This run uses the IHP SG13G2 PDK with a modified .lib file. The gates' delay, capacitance and power values were changed, so the results differ from those of the original IHP SG13G2. The other PDK files (.lef, .gds, wire RC) are unchanged.

`src/rtl/mcycle.sv`:
```
// Iterative multi-cycle multiply/divide unit: shift-add multiply, restoring divide,
// signed operation via magnitudes plus a final sign correction.
module mcycle #(
  parameter int unsigned WIDTH = 4
) (
  input  logic             CLK,
  input  logic             RESET,
  input  logic             Start,
  input  logic [1:0]       MCycleOp,
  input  logic [WIDTH-1:0] Operand1,
  input  logic [WIDTH-1:0] Operand2,
  output logic [WIDTH-1:0] Result1,
  output logic [WIDTH-1:0] Result2,
  output logic             Busy
);

  localparam int unsigned CW = $clog2(WIDTH + 1);

  typedef enum logic [1:0] {S_IDLE, S_COMP, S_DONE} state_t;

  state_t           r_state;
  logic [CW-1:0]    r_count;
  logic             r_is_div;
  logic             r_neg_q;
  logic             r_neg_r;
  logic [WIDTH-1:0] r_b;
  logic [WIDTH-1:0] r_op1;
  logic [WIDTH-1:0] r_hi;
  logic [WIDTH-1:0] r_lo;

  // Operand magnitudes taken at capture; the most-negative value maps to 2^(WIDTH-1).
  logic             w_signed;
  logic             w_s1;
  logic             w_s2;
  logic [WIDTH-1:0] w_mag1;
  logic [WIDTH-1:0] w_mag2;

  assign w_signed = ~MCycleOp[0];
  assign w_s1     = w_signed & Operand1[WIDTH-1];
  assign w_s2     = w_signed & Operand2[WIDTH-1];
  assign w_mag1   = w_s1 ? (~Operand1 + 1'b1) : Operand1;
  assign w_mag2   = w_s2 ? (~Operand2 + 1'b1) : Operand2;

  // One shift-add step: {r_hi, r_lo} holds partial product above the remaining multiplier bits.
  logic [WIDTH:0]   w_sum;
  logic [WIDTH-1:0] w_mul_hi;
  logic [WIDTH-1:0] w_mul_lo;

  assign w_sum    = {1'b0, r_hi} + (r_lo[0] ? {1'b0, r_b} : '0);
  assign w_mul_hi = w_sum[WIDTH:1];
  assign w_mul_lo = {w_sum[0], r_lo[WIDTH-1:1]};

  // One restoring step: r_hi is the remainder, r_lo shifts dividend out and quotient in.
  // With r_hi < divisor the top bit of the difference is a reliable borrow.
  logic [WIDTH:0]   w_shift;
  logic [WIDTH:0]   w_diff;
  logic             w_ge;
  logic [WIDTH-1:0] w_div_hi;
  logic [WIDTH-1:0] w_div_lo;

  assign w_shift  = {r_hi, r_lo[WIDTH-1]};
  assign w_diff   = w_shift - {1'b0, r_b};
  assign w_ge     = ~w_diff[WIDTH];
  assign w_div_hi = w_ge ? w_diff[WIDTH-1:0] : w_shift[WIDTH-1:0];
  assign w_div_lo = {r_lo[WIDTH-2:0], w_ge};

  logic [WIDTH-1:0] w_hi_nxt;
  logic [WIDTH-1:0] w_lo_nxt;
  logic             w_last;

  assign w_hi_nxt = r_is_div ? w_div_hi : w_mul_hi;
  assign w_lo_nxt = r_is_div ? w_div_lo : w_mul_lo;
  assign w_last   = (r_count == CW'(WIDTH - 1));

  // Sign correction and divide-by-zero override applied to the final iteration's values.
  logic [2*WIDTH-1:0] w_prod;
  logic [2*WIDTH-1:0] w_prod_s;
  logic [WIDTH-1:0]   w_res1;
  logic [WIDTH-1:0]   w_res2;

  assign w_prod   = {w_hi_nxt, w_lo_nxt};
  assign w_prod_s = r_neg_q ? (~w_prod + 1'b1) : w_prod;

  always_comb begin
    w_res1 = w_prod_s[WIDTH-1:0];
    w_res2 = w_prod_s[2*WIDTH-1:WIDTH];
    if (r_is_div) begin
      if (r_b == '0) begin
        w_res1 = '1;
        w_res2 = r_op1;
      end else begin
        w_res1 = r_neg_q ? (~w_lo_nxt + 1'b1) : w_lo_nxt;
        w_res2 = r_neg_r ? (~w_hi_nxt + 1'b1) : w_hi_nxt;
      end
    end
  end

  assign Busy = (r_state == S_COMP) || ((r_state == S_IDLE) && Start);

  always_ff @(posedge CLK or negedge RESET) begin
    if (!RESET) begin
      r_state  <= S_IDLE;
      r_count  <= '0;
      r_is_div <= 1'b0;
      r_neg_q  <= 1'b0;
      r_neg_r  <= 1'b0;
      r_b      <= '0;
      r_op1    <= '0;
      r_hi     <= '0;
      r_lo     <= '0;
      Result1  <= '0;
      Result2  <= '0;
    end else begin
      case (r_state)
        S_IDLE: begin
          if (Start) begin
            r_is_div <= MCycleOp[1];
            r_neg_q  <= w_s1 ^ w_s2;
            r_neg_r  <= w_s1;
            r_b      <= w_mag2;
            r_op1    <= Operand1;
            r_hi     <= '0;
            r_lo     <= w_mag1;
            r_count  <= '0;
            r_state  <= S_COMP;
          end
        end
        S_COMP: begin
          r_hi    <= w_hi_nxt;
          r_lo    <= w_lo_nxt;
          r_count <= r_count + CW'(1);
          if (w_last) begin
            Result1 <= w_res1;
            Result2 <= w_res2;
            r_state <= S_DONE;
          end
        end
        S_DONE:  r_state <= S_IDLE;
        default: r_state <= S_IDLE;
      endcase
    end
  end

endmodule

```
`config.mk`:
```
export PLATFORM = ihp-sg13g2
export DESIGN_NAME = mcycle
export DESIGN_NICKNAME = d
export VERILOG_FILES = /design/src/rtl/mcycle.sv
export SDC_FILE = /design/constraint.sdc
export NUM_CORES = 1
export LEC_CHECK = 0
export ABC_CLOCK_PERIOD_IN_PS = 2700
export BUFFER_PORTS_ARGS = -buffer_cell sg13g2_buf_2
export CAP_MARGIN = 20
export CELL_PAD_IN_SITES_DETAIL_PLACEMENT = 0
export CELL_PAD_IN_SITES_GLOBAL_PLACEMENT = 2
export CORE_MARGIN = 22
export CORE_UTILIZATION = 42
export DETAILED_ROUTE_END_ITERATION = 8
export HOLD_SLACK_MARGIN = 0.1
export LIB_FILES = /design/modified/sg13g2_stdcell_typ_1p20V_25C.lib
export PLACE_DENSITY_LB_ADDON = 0.1
export SLEW_MARGIN = 25
export SYNTH_ARGS = -nofsm -noshare
export SYNTH_HDL_FRONTEND = slang
export SYNTH_SLANG_ARGS = --single-unit
```
`constraint.sdc`:
```
create_clock -name CLK -period 2.7 [get_ports CLK]
set_input_delay 0.81 -clock CLK [delete_from_list [all_inputs] [get_ports CLK]]
set_output_delay 0.81 -clock CLK [all_outputs]
set_load 0.02 [all_outputs]
```
`ihp-sg13g2_excerpts/config.mk`:
```
# From ihp-sg13g2/config.mk (excerpt)
# The design's config.mk overrides what is set with ?=.
export DONT_USE_CELLS += \
sg13g2_lgcp_1 \
sg13g2_sighold \
sg13g2_slgcp_1 \
sg13g2_dfrbp_2
export IO_PLACER_V ?= Metal2
export IO_PLACER_H ?= Metal3
export CORE_MARGIN ?= 17.5
export PLACE_DENSITY ?= 0.65
export MIN_ROUTING_LAYER    ?= Metal2
export MAX_ROUTING_LAYER    ?= Metal5
```
`ihp-sg13g2_excerpts/tech.lef`:
```
# From ihp-sg13g2/lef/sg13g2_tech.lef (excerpt)
LAYER Metal1
  TYPE ROUTING ;
  DIRECTION HORIZONTAL ;
  PITCH 0.42 ;
  WIDTH 0.16 ;
END Metal1
LAYER Metal2
  TYPE ROUTING ;
  DIRECTION VERTICAL ;
  PITCH 0.48 ;
  WIDTH 0.20 ;
END Metal2
LAYER Metal3
  TYPE ROUTING ;
  DIRECTION HORIZONTAL ;
  PITCH 0.42 ;
  WIDTH 0.20 ;
END Metal3
LAYER Metal4
  TYPE ROUTING ;
  DIRECTION VERTICAL ;
  PITCH 0.48 ;
  WIDTH 0.20 ;
END Metal4
LAYER Metal5
  TYPE ROUTING ;
  DIRECTION HORIZONTAL ;
  PITCH 0.42 ;
  WIDTH 0.20 ;
END Metal5
# From ihp-sg13g2/lef/sg13g2_stdcell.lef (excerpt)
SITE CoreSite
  CLASS CORE ;
  SIZE 0.48 BY 3.78 ;
END CoreSite
```
`ihp-sg13g2_excerpts/setRC.tcl`:
```
# From ihp-sg13g2/setRC.tcl (excerpt)
# kohm/um and pF/um, for estimates until the routed wires are extracted.
set_layer_rc -layer Metal2 -resistance 2.53519E-03 -capacitance 1.69121E-04
set_layer_rc -layer Metal3 -resistance 1.54329E-03 -capacitance 1.82832E-04
set_layer_rc -layer Metal4 -resistance 6.31424E-04 -capacitance 1.66454E-04
set_layer_rc -layer Metal5 -resistance 6.84051E-04 -capacitance 8.57431E-05
set_wire_rc -signal -resistance 2.07259E-03 -capacitance 1.73072E-04
set_wire_rc -clock -resistance 2.48603E-03 -capacitance 1.44812E-04
```
`ihp-sg13g2_excerpts/modified/cells.lib`:
```
/* modified .lib: these are not the original PDK's values */
/* An excerpt, not the whole library; the values are the modified ones that the flow read. It holds,
   for a selection of cell families, the type with the most total area after synthesis (run 1). It
   also covers part of the worst setup path after layout (run 1). Some of that path's arcs have
   their delay table, with only the index points near the path's slews and loads. Further tables are
   examples, with their first few index points only. Everything else is left out. */
/* /design/modified/sg13g2_stdcell_typ_1p20V_25C.lib (modified) */
library (sg13g2_stdcell_typ_1p20V_25C) {
  delay_model : table_lookup;
  capacitive_load_unit (1,pf);
  leakage_power_unit : "1pW";
  time_unit : "1ns";
  voltage_unit : "1V";
  nom_voltage : 1.2;
  power_lut_template (POWER_7x7ds1) {
    variable_1 : input_transition_time;
    variable_2 : total_output_net_capacitance;
  }
  lu_table_template (TIMING_DELAY_7x7ds1) {
    variable_1 : input_net_transition;
    variable_2 : total_output_net_capacitance;
  }
  power_lut_template (passive_POWER_7x1ds1) {
    variable_1 : input_transition_time;
  }
  cell (sg13g2_a21oi_1) {
    area : 9.072;
    cell_leakage_power : 157.978;
    pin (Y) {
      direction : "output";
      function : "!((A1*A2)+B1)";
      timing () {
        related_pin : "A1";
        timing_sense : negative_unate;
        timing_type : combinational;
        cell_rise (TIMING_DELAY_7x7ds1) {
          index_1 ("0.0186, 0.0966, 0.174");
          index_2 ("0.001, 0.0234");
          values ( \
            "0.0304916, 0.116157", \
            "0.0472211, 0.137255", \
            "0.0563788, 0.154994" \
          );
        }
      }
    }
    pin (A1) {
      direction : "input";
      capacitance : 0.00274267;
    }
    pin (A2) {
      direction : "input";
      capacitance : 0.00277504;
    }
    pin (B1) {
      direction : "input";
      capacitance : 0.00261924;
    }
  }
  cell (sg13g2_and4_1) {
    area : 14.5152;
    cell_leakage_power : 133.68;
    pin (X) {
      direction : "output";
      function : "(A*B*C*D)";
      timing () {
        related_pin : "A";
        timing_sense : positive_unate;
        timing_type : combinational;
        cell_rise (TIMING_DELAY_7x7ds1) {
          index_1 ("0.0186, 0.0966, 0.174");
          index_2 ("0.001, 0.0234, 0.039");
          values ( \
            "0.0694076, 0.119956, 0.147753", \
            "0.0877546, 0.138722, 0.166469", \
            "0.102739, 0.154266, 0.182198" \
          );
        }
      }
    }
    pin (A) {
      direction : "input";
      capacitance : 0.00246456;
    }
    pin (B) {
      direction : "input";
      capacitance : 0.00259562;
    }
    pin (C) {
      direction : "input";
      capacitance : 0.00259084;
    }
    pin (D) {
      direction : "input";
      capacitance : 0.00259912;
    }
  }
  cell (sg13g2_buf_2) {
    area : 9.072;
    pin (X) {
      direction : "output";
      function : "A";
      timing () {
        related_pin : "A";
        timing_sense : positive_unate;
        timing_type : combinational;
        cell_fall (TIMING_DELAY_7x7ds1) {
          index_1 ("0.0186, 0.0966, 0.174");
          index_2 ("0.001, 0.0468, 0.078");
          values ( \
            "0.0616582, 0.123794, 0.159283", \
            "0.098302, 0.16175, 0.197326", \
            "0.122394, 0.187766, 0.223496" \
          );
        }
      }
    }
    pin (A) {
      direction : "input";
      capacitance : 0.0021216;
    }
  }
  cell (sg13g2_buf_4) {
    area : 14.5152;
    cell_leakage_power : 448.681;
    pin (X) {
      direction : "output";
      function : "A";
    }
    pin (A) {
      direction : "input";
      capacitance : 0.00299874;
    }
  }
  cell (sg13g2_dfrbpq_1) {
    area : 48.9888;
    cell_leakage_power : 816.826;
    pin (Q) {
      direction : "output";
      function : "IQ";
      timing () {
        related_pin : "CLK";
        timing_sense : non_unate;
        timing_type : rising_edge;
        cell_rise (TIMING_DELAY_7x7ds1) {
          index_1 ("0.0186, 0.0966, 0.174");
          index_2 ("0.001, 0.0234");
          values ( \
            "0.110982, 0.157305", \
            "0.137657, 0.184388", \
            "0.155882, 0.202527" \
          );
        }
      }
    }
    pin (CLK) {
      direction : "input";
      capacitance : 0.00221574;
      internal_power () {
        rise_power (passive_POWER_7x1ds1) {
          index_1 ("0.0186, 0.0966, 0.174");
          values ( \
            "0.0160179, 0.0154577, 0.015496" \
          );
        }
      }
    }
    pin (D) {
      direction : "input";
      capacitance : 0.0011357;
    }
    pin (RESET_B) {
      direction : "input";
      capacitance : 0.00406933;
    }
    ff (IQ,IQN) {
      clear : "RESET_B'";
      clocked_on : "CLK";
      next_state : "D";
    }
  }
  cell (sg13g2_inv_1) {
    area : 5.4432;
    cell_leakage_power : 73.0837;
    pin (Y) {
      direction : "output";
      function : "!(A)";
      timing () {
        related_pin : "A";
        timing_sense : negative_unate;
        timing_type : combinational;
        cell_fall (TIMING_DELAY_7x7ds1) {
          index_1 ("0.174, 0.3294");
          index_2 ("0.001, 0.0234");
          values ( \
            "0.0468783, 0.141262", \
            "0.0594903, 0.188641" \
          );
        }
      }
    }
    pin (A) {
      direction : "input";
      capacitance : 0.00283878;
    }
  }
  cell (sg13g2_mux2_1) {
    area : 18.144;
    cell_leakage_power : 214.315;
    pin (X) {
      direction : "output";
      function : "(!S*A0)+(S*A1)";
      timing () {
        related_pin : "A0";
        timing_sense : positive_unate;
        timing_type : combinational;
        cell_rise (TIMING_DELAY_7x7ds1) {
          index_1 ("0.0186, 0.0966, 0.174");
          index_2 ("0.001, 0.0234, 0.039");
          values ( \
            "0.0583219, 0.110455, 0.143224", \
            "0.0845385, 0.136917, 0.169757", \
            "0.102379, 0.155416, 0.188362" \
          );
        }
      }
    }
    pin (A0) {
      direction : "input";
      capacitance : 0.00278055;
    }
    pin (A1) {
      direction : "input";
      capacitance : 0.00288461;
    }
    pin (S) {
      direction : "input";
      capacitance : 0.00505031;
    }
  }
  cell (sg13g2_nand2_1) {
    area : 7.2576;
    cell_leakage_power : 70.6837;
    pin (Y) {
      direction : "output";
      function : "!(A*B)";
      timing () {
        related_pin : "A";
        timing_sense : negative_unate;
        timing_type : combinational;
        cell_rise (TIMING_DELAY_7x7ds1) {
          index_1 ("0.0186, 0.0966, 0.174");
          index_2 ("0.001, 0.0234, 0.039");
          values ( \
            "0.0188559, 0.072094, 0.10798", \
            "0.0362756, 0.107496, 0.144662", \
            "0.0449688, 0.135546, 0.17715" \
          );
        }
      }
      internal_power () {
        related_pin : "B";
        rise_power (POWER_7x7ds1) {
          index_1 ("0.0186, 0.0966, 0.174");
          index_2 ("0.001, 0.0234");
          values ( \
            "0.00184142, 0.0019807", \
            "0.00169741, 0.0018522", \
            "0.00180724, 0.00179398" \
          );
        }
      }
    }
    pin (A) {
      direction : "input";
      capacitance : 0.00251076;
    }
    pin (B) {
      direction : "input";
      capacitance : 0.00259096;
    }
  }
  cell (sg13g2_nor2_1) {
    area : 7.2576;
    cell_leakage_power : 82.9235;
    pin (Y) {
      direction : "output";
      function : "!(A+B)";
      timing () {
        related_pin : "A";
        timing_sense : negative_unate;
        timing_type : combinational;
        cell_rise (TIMING_DELAY_7x7ds1) {
          index_1 ("0.0186, 0.0966, 0.174");
          index_2 ("0.001, 0.0234, 0.039");
          values ( \
            "0.0293635, 0.121042, 0.183887", \
            "0.0459274, 0.142828, 0.205885", \
            "0.0549276, 0.161837, 0.225698" \
          );
        }
      }
    }
    pin (A) {
      direction : "input";
      capacitance : 0.00328393;
    }
    pin (B) {
      direction : "input";
      capacitance : 0.00315258;
    }
  }
  cell (sg13g2_o21ai_1) {
    area : 9.072;
    cell_leakage_power : 144.37;
    pin (Y) {
      direction : "output";
      function : "!((A1+A2)*B1)";
      timing () {
        related_pin : "A2";
        timing_sense : negative_unate;
        timing_type : combinational;
        cell_rise (TIMING_DELAY_7x7ds1) {
          index_1 ("0.0186, 0.0966, 0.174");
          index_2 ("0.001, 0.0234, 0.039, 0.0648");
          values ( \
            "0.0456174, 0.168764, 0.252514, 0.390864", \
            "0.06856, 0.196554, 0.280578, 0.419021", \
            "0.0846628, 0.2237, 0.308066, 0.446539" \
          );
        }
      }
      internal_power () {
        related_pin : "B1";
        rise_power (POWER_7x7ds1) {
          index_1 ("0.0186, 0.0966, 0.174");
          index_2 ("0.001, 0.0234, 0.039");
          values ( \
            "0.0022785, 0.00296946, 0.0029592", \
            "0.00207216, 0.00265191, 0.00270434", \
            "0.00227165, 0.00245729, 0.00264074" \
          );
        }
      }
    }
    pin (A1) {
      direction : "input";
      capacitance : 0.00293325;
    }
    pin (A2) {
      direction : "input";
      capacitance : 0.00290632;
    }
    pin (B1) {
      direction : "input";
      capacitance : 0.00279238;
    }
  }
  cell (sg13g2_or4_1) {
    area : 14.5152;
    cell_leakage_power : 151.413;
    pin (X) {
      direction : "output";
      function : "(A+B+C+D)";
      timing () {
        related_pin : "A";
        timing_sense : positive_unate;
        timing_type : combinational;
        cell_rise (TIMING_DELAY_7x7ds1) {
          index_1 ("0.0186, 0.0966, 0.174");
          index_2 ("0.001, 0.0234, 0.039");
          values ( \
            "0.041881, 0.0850584, 0.112453", \
            "0.0685906, 0.111673, 0.139077", \
            "0.0870474, 0.130896, 0.1582" \
          );
        }
      }
    }
    pin (A) {
      direction : "input";
      capacitance : 0.00297603;
    }
    pin (B) {
      direction : "input";
      capacitance : 0.00287172;
    }
    pin (C) {
      direction : "input";
      capacitance : 0.00283405;
    }
    pin (D) {
      direction : "input";
      capacitance : 0.00273963;
    }
  }
  cell (sg13g2_xnor2_1) {
    area : 14.5152;
    cell_leakage_power : 186.976;
    pin (Y) {
      direction : "output";
      function : "!(A^B)";
      timing () {
        related_pin : "A";
        timing_sense : non_unate;
        timing_type : combinational;
        cell_rise (TIMING_DELAY_7x7ds1) {
          index_1 ("0.0186, 0.0966");
          index_2 ("0.001, 0.0234");
          values ( \
            "0.0353575, 0.12117", \
            "0.0532596, 0.142079" \
          );
        }
      }
    }
    pin (A) {
      direction : "input";
      capacitance : 0.00444121;
    }
    pin (B) {
      direction : "input";
      capacitance : 0.00401976;
    }
  }
}
```
# results with the modified .lib
# Cells and area after synthesis (run 1), for the excerpt's cell types
# synth_cell_usage
cell_type,count,total_area_um2
dfrbpq_1,32,1567.6
o21ai_1,35,317.5
nand2_1,37,268.5
a21oi_1,21,190.5
nor2_1,24,174.2
xnor2_1,11,159.7
inv_1,26,141.5
mux2_1,5,90.7
buf_4,6,87.1
and4_1,4,58.1
or4_1,3,43.5
buf_2,3,27.2
types not in the excerpt (27),133,1523.6
all cells,340,4649.8

# Slew, load and delay along the final worst setup path (run 1)
# Extracted parasitics: loads include the wires, and delays are computed at the effective capacitance, not at the whole load.
# layout_path_start
kind,input-to-output
port_arrival_ns,0.8100
# layout_path_arcs
cell_type,arc,edge_in_out,wire_delay_in_ns,input_transition_ns,load_cap_pF,arc_delay_ns,out_arrival_ns
buf_2,A->X,fall->fall,0.0000,0.0001,0.0094,0.0643,0.8744
o21ai_1,A2->Y,fall->rise,0.0001,0.0267,0.0289,0.2009,1.0754
inv_1,A->Y,rise->fall,0.0002,0.2398,0.0024,0.0591,1.1348
buf_2,A->X,fall->fall,0.0000,0.0444,0.0240,0.1048,1.2396
# layout_capture
arrival_ns,1.2401
required_ns,1.8900
slack_ns,0.6499

# results with the modified .lib
==> results of run 1 <==
-- kinds of logic after synthesis --
group | count (synthesis)
AO/OA/AOI/OAI | 87
XOR/XNOR | 17
buffers and inverters | 50
flip-flops | 32
multiplexers | 6
AND/OR/NAND/NOR | 148
-- through the flow --
stage | setup WS [ns] | hold slack [ns] | cells | instance area, sq um | total power [mW]
3_5_place_dp | 0.653 | 0.194 | 361 | 4700 | 3.14
3_3_place_gp | 0.661 | 0.194 | 361 | 4700 | 3.14
2_1_floorplan | 0.716 | 0.196 | 340 | 4650 | 2.86
5_1_grt | 0.608 | 0.209 | 370 | 4830 | 3.62
6_report | 0.650 | 0.199 | 370 | 4830 | 3.40
4_1_cts | 0.652 | 0.201 | 370 | 4830 | 3.42
-- power breakdown --
part	switching, mW	internal [mW]	total (mW)
Clock	0.0911	0.182	0.273
Combinational	0.880	0.716	1.60
Sequential	0.144	1.39	1.54
Total	1.12	2.29	3.40
-- registers in the layout, indices dropped and copies added, names as in the netlist --
name      cells
r_is_div      1
r_hi          4
r_op1         4
r_state       2
r_b           4
r_lo          4
r_neg_q       1
r_count       3
Result2       4
Result1       4
r_neg_r       1
-- placed cells by master (no fill, tap or decap), drive strengths merged, types with 11 or more instances in the layout --
cell type,n
nor2,24
nand3,12
o21ai,35
a22oi,14
nand2,37
nor3,15
nor2b,11
a21oi,21
a221oi,13
dfrbpq,32
buf,52
xnor2,11
inv,28
-- cell type report --
type                            count  area, sq um  share of cell area (%)
Inverter                           28          160                    3.31
Timing Repair Buffer               43          350                    7.25
Sequential cell                    32         1570                    32.5
Multi-Input combinational cell    258         2620                    54.3
Clock buffer                        9          131                    2.71
-- worst paths after layout --
| check | endpoint | slack [ns] | depth (start not counted) |
|---|---|---|---|
| worst max-delay path | Busy | 0.65 | 4 |
| worst min-delay path | Result2[0] | 0.20 | 2 |
| worst max register to register | Result2[3] | 1.32 | 11 |
| worst min register to register | Result2[0] | 0.20 | 2 |
| max in group asynchronous | Result1[0] | 1.52 | 3 |
| min in group asynchronous | r_lo[1] | 0.79 | 1 |
-- worst min-delay path: stages, from the launching register on --
cell and delay [ns]:
dfrbpq_1 0.12, inv_1 0.03, a21oi_1 0.03
-- per-layer routing --
| metal | part of all wire (%) | track usage, % |
|---|---|---|
| Metal3 | 49 | 11.0 |
| Metal4 | 1.7 | 0 |
| Metal2 | 49 | 14.4 |
| Metal5 | 0 | 0 |
==> results_dict.tcl, run 1 <==
set metrics [dict create \
    status "complete, no violations" \
    timing.rr.start "r_hi[3]" \
    fp.dieH_microns 149 \
    min_path_type "flip-flop to flip-flop" \
    routed_wirelength_mm 9.92 \
    cts-root-buf "buf_4" \
    yosysTopAreaCell "dfrbpq_1" \
    core_sq_um 10700 \
    cts_buffer_depth 2 \
    syn_area_sq_um 4650 \
    syn_nets 353 \
    final.setup_skew_ns 0.00562 \
    drt_pass1_iterations 4 \
    rsz0062_at_grt "no" \
    synth_compound_area_share_pct 19.3 \
    start_util_pct 43.3 \
    cpPeakStageDelay_ns 0.20 \
    fill_cells 694 \
    ys_seq_elements 32 \
    synthTopCellsByArea "dfrbpq_1 (34%), o21ai_1 (6.8%), nand2_1 (5.8%)" \
    htreeDepth 3 \
    dp_hpwl_mm 7.97 \
    fin_crit_ns 2.05 \
    worstSetupEndpointType "primary output" \
    synth_mux_area_share_pct 2.38 \
    die_w_microns 149 \
    crit_buf_inv 3 \
    metal2_length_mm 4.86 \
    die_area_sq_um 22300 \
    critical_path_class "input port to primary output" \
    max_clock_freq_mhz 488 \
    max-cap-violations 0 \
    synthMostInstantiatedCell "nand2_1" \
    cp.arrival_ns 1.24 \
    hold_start "Result2[0]" \
    routabilityCongestion 0.502 \
    fin_crit_sh_pct 75.9 \
    report.final.slew_viol_count 0 \
    ys_warn_count 1 \
    critPathMaxFanout 7 \
    crit_chain "buf_2, o21ai_1, inv_1, buf_2" \
    layout-drive-gt1-share_pct 11.1 \
    drc_errors 0 \
    grt.total_usage_pct 6.27 \
    synth.distinct_cells 39 \
    nWellTaps 0 \
    cp-startpoint "Start" \
    clock-sinks 32 \
    num_rows 27 \
    finalSetupViolCount 0 \
    drt-initial-drc-count 98 \
    synth_comb_area_leader "simple AND/OR/NAND/NOR gates" \
    p_per_area_nw_per_um2 705 \
    vias 2471 \
    path_common_cell "buf_2" \
    hold_violations 0 \
    critical-path-top-delay-family "buffers and inverters" \
    cts_tree "built" \
    clkSlewWorstSetupHoldPaths_ns 0.03 \
    area_delta_synth_final_pct 3.82 \
    cts_setup_buffers 0 \
    antenna_found_initial 0 \
    tightest_slew_ns 0.366 \
    synthFlopType "dfrbpq_1" \
    io_buffers 21 \
    synth_common_cells "nand2_1 (37), o21ai_1 (35), dfrbpq_1 (32), inv_1 (26), nor2_1 (24)" \
    drv_fanout 0 \
    max-slew-margin-rel_pct 85.4 \
    first_global_vias 2504 \
    synthCells 340 \
    yosys.area_share.simple_pct 29.3 \
    clk_latency_ns 0.21 \
    metal3_length_mm 4.88 \
    grt_max_degree 9 \
    leakagePower_nw 364 \
    avgSynthCellArea_sq_um 13.7 \
    grt_first_pass_wirelength_mm 15.7 \
    grt.overflow.total 0 \
    startpoint_type "input port" \
    ir_drop_mv 6.04 \
    nets 385 \
    ant_nets 0 \
    cts_buffers 9 \
    synth-xor-area-share_pct 5.31 \
    io_pins 22 \
    ctsResizeCount 0 \
    synth_top_area_share_pct 33.7 \
    seq_area_frac_synth_pct 33.7 \
    vias_per_cell 6.68 \
    hold_buffers 0 \
    cp_slowest_cell "o21ai_1" \
    worstPathRequired_ns 1.89 \
    finalSetupTns_ns 0 \
    fin_util_pct 45.0 \
    wl_per_cell_microns 26.8 \
    diodes 0 \
    wl_metal4_microns 172 \
]
No activity file was read; power rests on OpenSTA's default activity.
==> run 2: changes to the inputs <==
ABC_CLOCK_PERIOD_IN_PS = 1900   (was 2700)
CORE_UTILIZATION = 39   (was 42)
clock period = 1.9 ns   (was 2.7 ns; I/O delays follow)
# results with the modified .lib
==> results_dict.tcl, run 2 (same netlist as run 1, synthesis figures left out) <==
set metrics [dict create \
    htreeDepth 3 \
    vias 2490 \
    cts-root-buf "buf_4" \
    min_path_type "flip-flop to flip-flop" \
    final_common_cell "nand2_1" \
    ir_drop_mv 11.7 \
    report.final.slew_viol_count 0 \
    drt_pass1_iterations 4 \
    post-place-cells 363 \
    cts_tree "built" \
    design_area_sq_um 4840 \
    clk_latency_ns 0.22 \
    path_common_cell "buf_2" \
    drv_fanout 0 \
    core_sq_um 11500 \
    fin_util_pct 42.0 \
    ant_nets 0 \
    worstSetupEndpointType "primary output" \
    antenna_found_initial 0 \
    grt.total_usage_pct 6.08 \
    critical_path_class "input port to primary output" \
    start_util_pct 40.3 \
    status "complete, no violations" \
    die_w_microns 153 \
    first_global_vias 2644 \
    leakagePower_nw 407 \
    layout-drive-gt1-share_pct 11.0 \
    cpPeakStageDelay_ns 0.10 \
    final_cell_mix "nand2_1 (37), o21ai_1 (35), dfrbpq_1 (32), inv_1 (26)" \
    cts_buffer_depth 2 \
    die_area_sq_um 23500 \
    clkSlewWorstSetupHoldPaths_ns 0.04 \
    nets 387 \
    crit_chain "buf_2, o21ai_1, inv_1, buf_2" \
    grt.overflow.total 0 \
    tightest_slew_ns 0.415 \
    rsz0062_at_grt "no" \
    max-cap-violations 0 \
    critical-path-top-delay-family "buffers and inverters" \
    num_rows 28 \
    hold_buffers 0 \
    wl_per_cell_microns 26.8 \
    max_clock_freq_mhz 702 \
    metal3_usage_pct 10.5 \
    cts_buffers 9 \
    crit_buf_inv 3 \
    hold_violations 0 \
    drc_errors 0 \
    cts_setup_buffers 0 \
    max-slew-margin-rel_pct 83.4 \
    power_mw 4.86 \
    fp.dieH_microns 153 \
    p_per_area_nw_per_um2 1000 \
    fill_cells 764 \
    dp_hpwl_mm 7.99 \
    grt_first_pass_wirelength_mm 16.5 \
    fin_crit_sh_pct 75.0 \
    finalSetupViolCount 0 \
    grt_use_metal2_pct 14.2 \
    placed_area_sq_um 4710 \
    io_pins 22 \
    ctsResizeCount 0 \
    critPathMaxFanout 2 \
    grt-busiest-layer "Metal2" \
    drt-initial-drc-count 148 \
    finalSetupTns_ns 0 \
    grt_max_degree 9 \
    diodes 0 \
    area_delta_synth_final_pct 4.14 \
    routabilityCongestion 0.500 \
    final.setup_skew_ns 0.00403 \
    fin_crit_ns 1.43 \
    io_buffers 21 \
    cp.arrival_ns 0.86 \
    fin_cells 372 \
    use_metal4_pct 0 \
    cp_slowest_cell "buf_2" \
    startpoint_type "input port" \
    clock-sinks 32 \
    vias_per_cell 6.69 \
    nWellTaps 0 \
    worstPathRequired_ns 1.33 \
    routed_wirelength_mm 9.97 \
]
## run 2: changes by cell type in the layout (fill, tap and decap cells not counted)
cell   change
buf_1      +2
## run 2: path summary, 6_finish.rpt
| path | start | end | slack, ns | depth (start not counted) |
|---|---|---|---|---|
| setup reg to reg | r_b[2] | Result2[3] | 0.54 | 9 |
| setup / recovery | Start | Busy | 0.47 | 4 |
| max in group asynchronous | RESET | r_hi[2] | 1.11 | 2 |
| min in group asynchronous | RESET | r_state[0] | 0.52 | 1 |
| hold / removal | Result2[0] | Result2[0] | 0.20 | 2 |
| hold reg to reg | Result2[0] | Result2[0] | 0.20 | 2 |
## run 2: area by class of cell
type,count,area [sq um],share of cell area [%]
Clock buffer,9,131,2.70
Multi-Input combinational cell,258,2620,54.1
Sequential cell,32,1570,32.4
Inverter,28,160,3.30
Timing Repair Buffer,45,365,7.53
## run 2: report_power, final
part           total [mW]  switching [mW]  internal, mW
sequential           2.17           0.190          1.98
clock               0.398           0.139         0.259
combinational        2.30            1.27          1.03
total                4.86            1.60          3.26
## run 2: through the flow
step                      worst slack (ns)  hold WS [ns]
after floorplan                      0.396         0.196
after global placement               0.469         0.192
after detailed placement             0.473         0.194
after CTS                            0.471         0.202
after global routing                 0.403         0.211
final                                0.475         0.199
## run 2: routing by layer
layer | up-vias | routed length (microns)
Metal2 | 1155 | 4880
Metal1 | 1289 | -
Metal4 | 2 | 228
Metal5 | - | 6
Metal3 | 44 | 4860
## run 2: worst min-delay path: stages (launching register included)
cell and delay [ns]:
dfrbpq_1 0.12, inv_1 0.03, a21oi_1 0.03
==> run 3: changes to the inputs <==
ABC_CLOCK_PERIOD_IN_PS = 1300   (was 1900)
CORE_UTILIZATION = 35   (was 39)
clock period = 1.3 ns   (was 1.9 ns; I/O delays follow)
# results with the modified .lib
==> results_dict.tcl, run 3 (same netlist as run 1, synthesis figures left out) <==
set metrics [dict create \
    status "complete, no violations" \
    worstSetupEndpointType "flip-flop" \
    startpoint_type "flip-flop" \
    placed_area_sq_um 4840 \
    cts_buffers 9 \
    drt-initial-drc-count 145 \
    start_util_pct 35.7 \
    die_area_sq_um 25400 \
    hold_violations 0 \
    grt_first_pass_wirelength_mm 17.1 \
    drc_errors 0 \
    cp.arrival_ns 1.31 \
    max_clock_freq_mhz 839 \
    critPathMaxFanout 8 \
    routabilityCongestion 0.489 \
    dp_hpwl_mm 8.76 \
    rsz0062_at_grt "no" \
    worstPathRequired_ns 1.42 \
    design_area_sq_um 5030 \
    nets 409 \
    cts_tree "built" \
    max-slew-margin-rel_pct 90.5 \
    finalSetupViolCount 0 \
    first_global_vias 2686 \
    vias 2609 \
    ir_drop_mv 19.6 \
    clk_latency_ns 0.21 \
    final_common_cell "buf_1" \
    die_w_microns 159 \
    clkSlewWorstSetupHoldPaths_ns 0.03 \
    grt.overflow.total 0 \
    clock-sinks 32 \
    layout-drive-gt1-share_pct 13.2 \
    num_rows 30 \
    fin_cells 394 \
    area_delta_synth_final_pct 8.15 \
    fp.dieH_microns 159 \
    finalSetupTns_ns 0 \
    critical_path_class "flip-flop to flip-flop" \
    min_path_type "flip-flop to flip-flop" \
    vias_per_cell 6.62 \
    report.final.slew_viol_count 0 \
    ant_nets 0 \
    routed_wirelength_mm 10.8 \
    io_buffers 21 \
    grt.total_usage_pct 5.90 \
    fin_crit_sh_pct 91.7 \
    core_sq_um 13000 \
    post-place-cells 380 \
    htreeDepth 3 \
    drt_pass1_iterations 4 \
    io_pins 22 \
    drv_fanout 0 \
    whs_ns 0.204 \
    wl_per_cell_microns 27.4 \
    nWellTaps 0 \
    cts_buffer_depth 2 \
    fin_crit_ns 1.19 \
    leakagePower_nw 480 \
    final.setup_skew_ns 0.00594 \
    diodes 0 \
    tightest_slew_ns 0.237 \
    antenna_found_initial 0 \
    p_per_area_nw_per_um2 1480 \
    grt_max_degree 9 \
    final_cell_mix "buf_1 (39), nand2_1 (36), o21ai_1 (35), dfrbpq_1 (30), buf_2 (28)" \
    cts-root-buf "buf_4" \
    max-cap-violations 0 \
    hold_buffers 0 \
]
[run 3: worst paths after layout]
path                             from          to  slack, ns  cells after the start
setup reg to reg              r_hi[1]  Result2[0]       0.11                     10
max in group asynchronous       RESET  r_state[1]       0.67                      2
setup / recovery              r_hi[1]  Result2[0]       0.11                     10
hold reg to reg            Result2[0]  Result2[0]       0.20                      2
min in group asynchronous       RESET  r_state[0]       0.37                      1
hold / removal             Result2[0]  Result2[0]       0.20                      2
[run 3: power by group]
part           total, mW  switching [mW]  internal (mW)
registers           3.20           0.300           2.90
clock network      0.578           0.199          0.378
logic               3.66            1.94           1.72
[run 3: cell type report]
class,count,area (sq um)
inverter,28,160
fill,883,7980
clock buffer,9,131
timing repair buffer,67,537
sequential,32,1570
multi-input combinational,258,2630
[run 3: metrics by stage]
step                      setup WS, ns  utilization, %  power [mW]
after floorplan                  0.156               -        5.93
after global placement          0.0365            37.2        6.81
after detailed placement        0.0440            37.2        6.77
after CTS                       0.0423            38.2        7.35
after global routing            0.0101            38.7        7.94
final                            0.109            38.7        7.44
[run 3: per-layer routing]
metal	vias up	track usage, %	wire, microns
Metal1	1336	-	-
Metal2	1223	13.8	5340
Metal3	50	10.1	5180
Metal4	0	0.125	263
Metal5	-	0	0
[run 3: what timing repair did]
item                       4_1_cts  5_1_grt
setup endpoints to repair        0        8
setup buffers                    0        5
gates resized for setup          0        5
hold endpoints to repair         0        0
[run 3: critical path, stage by stage, from the launching register on]
cell      delay, ns
dfrbpq_1       0.21
nand2b_1       0.10
nand2_1        0.05
a221oi_1       0.09
buf_2          0.13
nor3_1         0.05
nor3_1         0.17
o21ai_1        0.09
xnor2_1        0.06
a221oi_1       0.12
a21oi_1        0.03
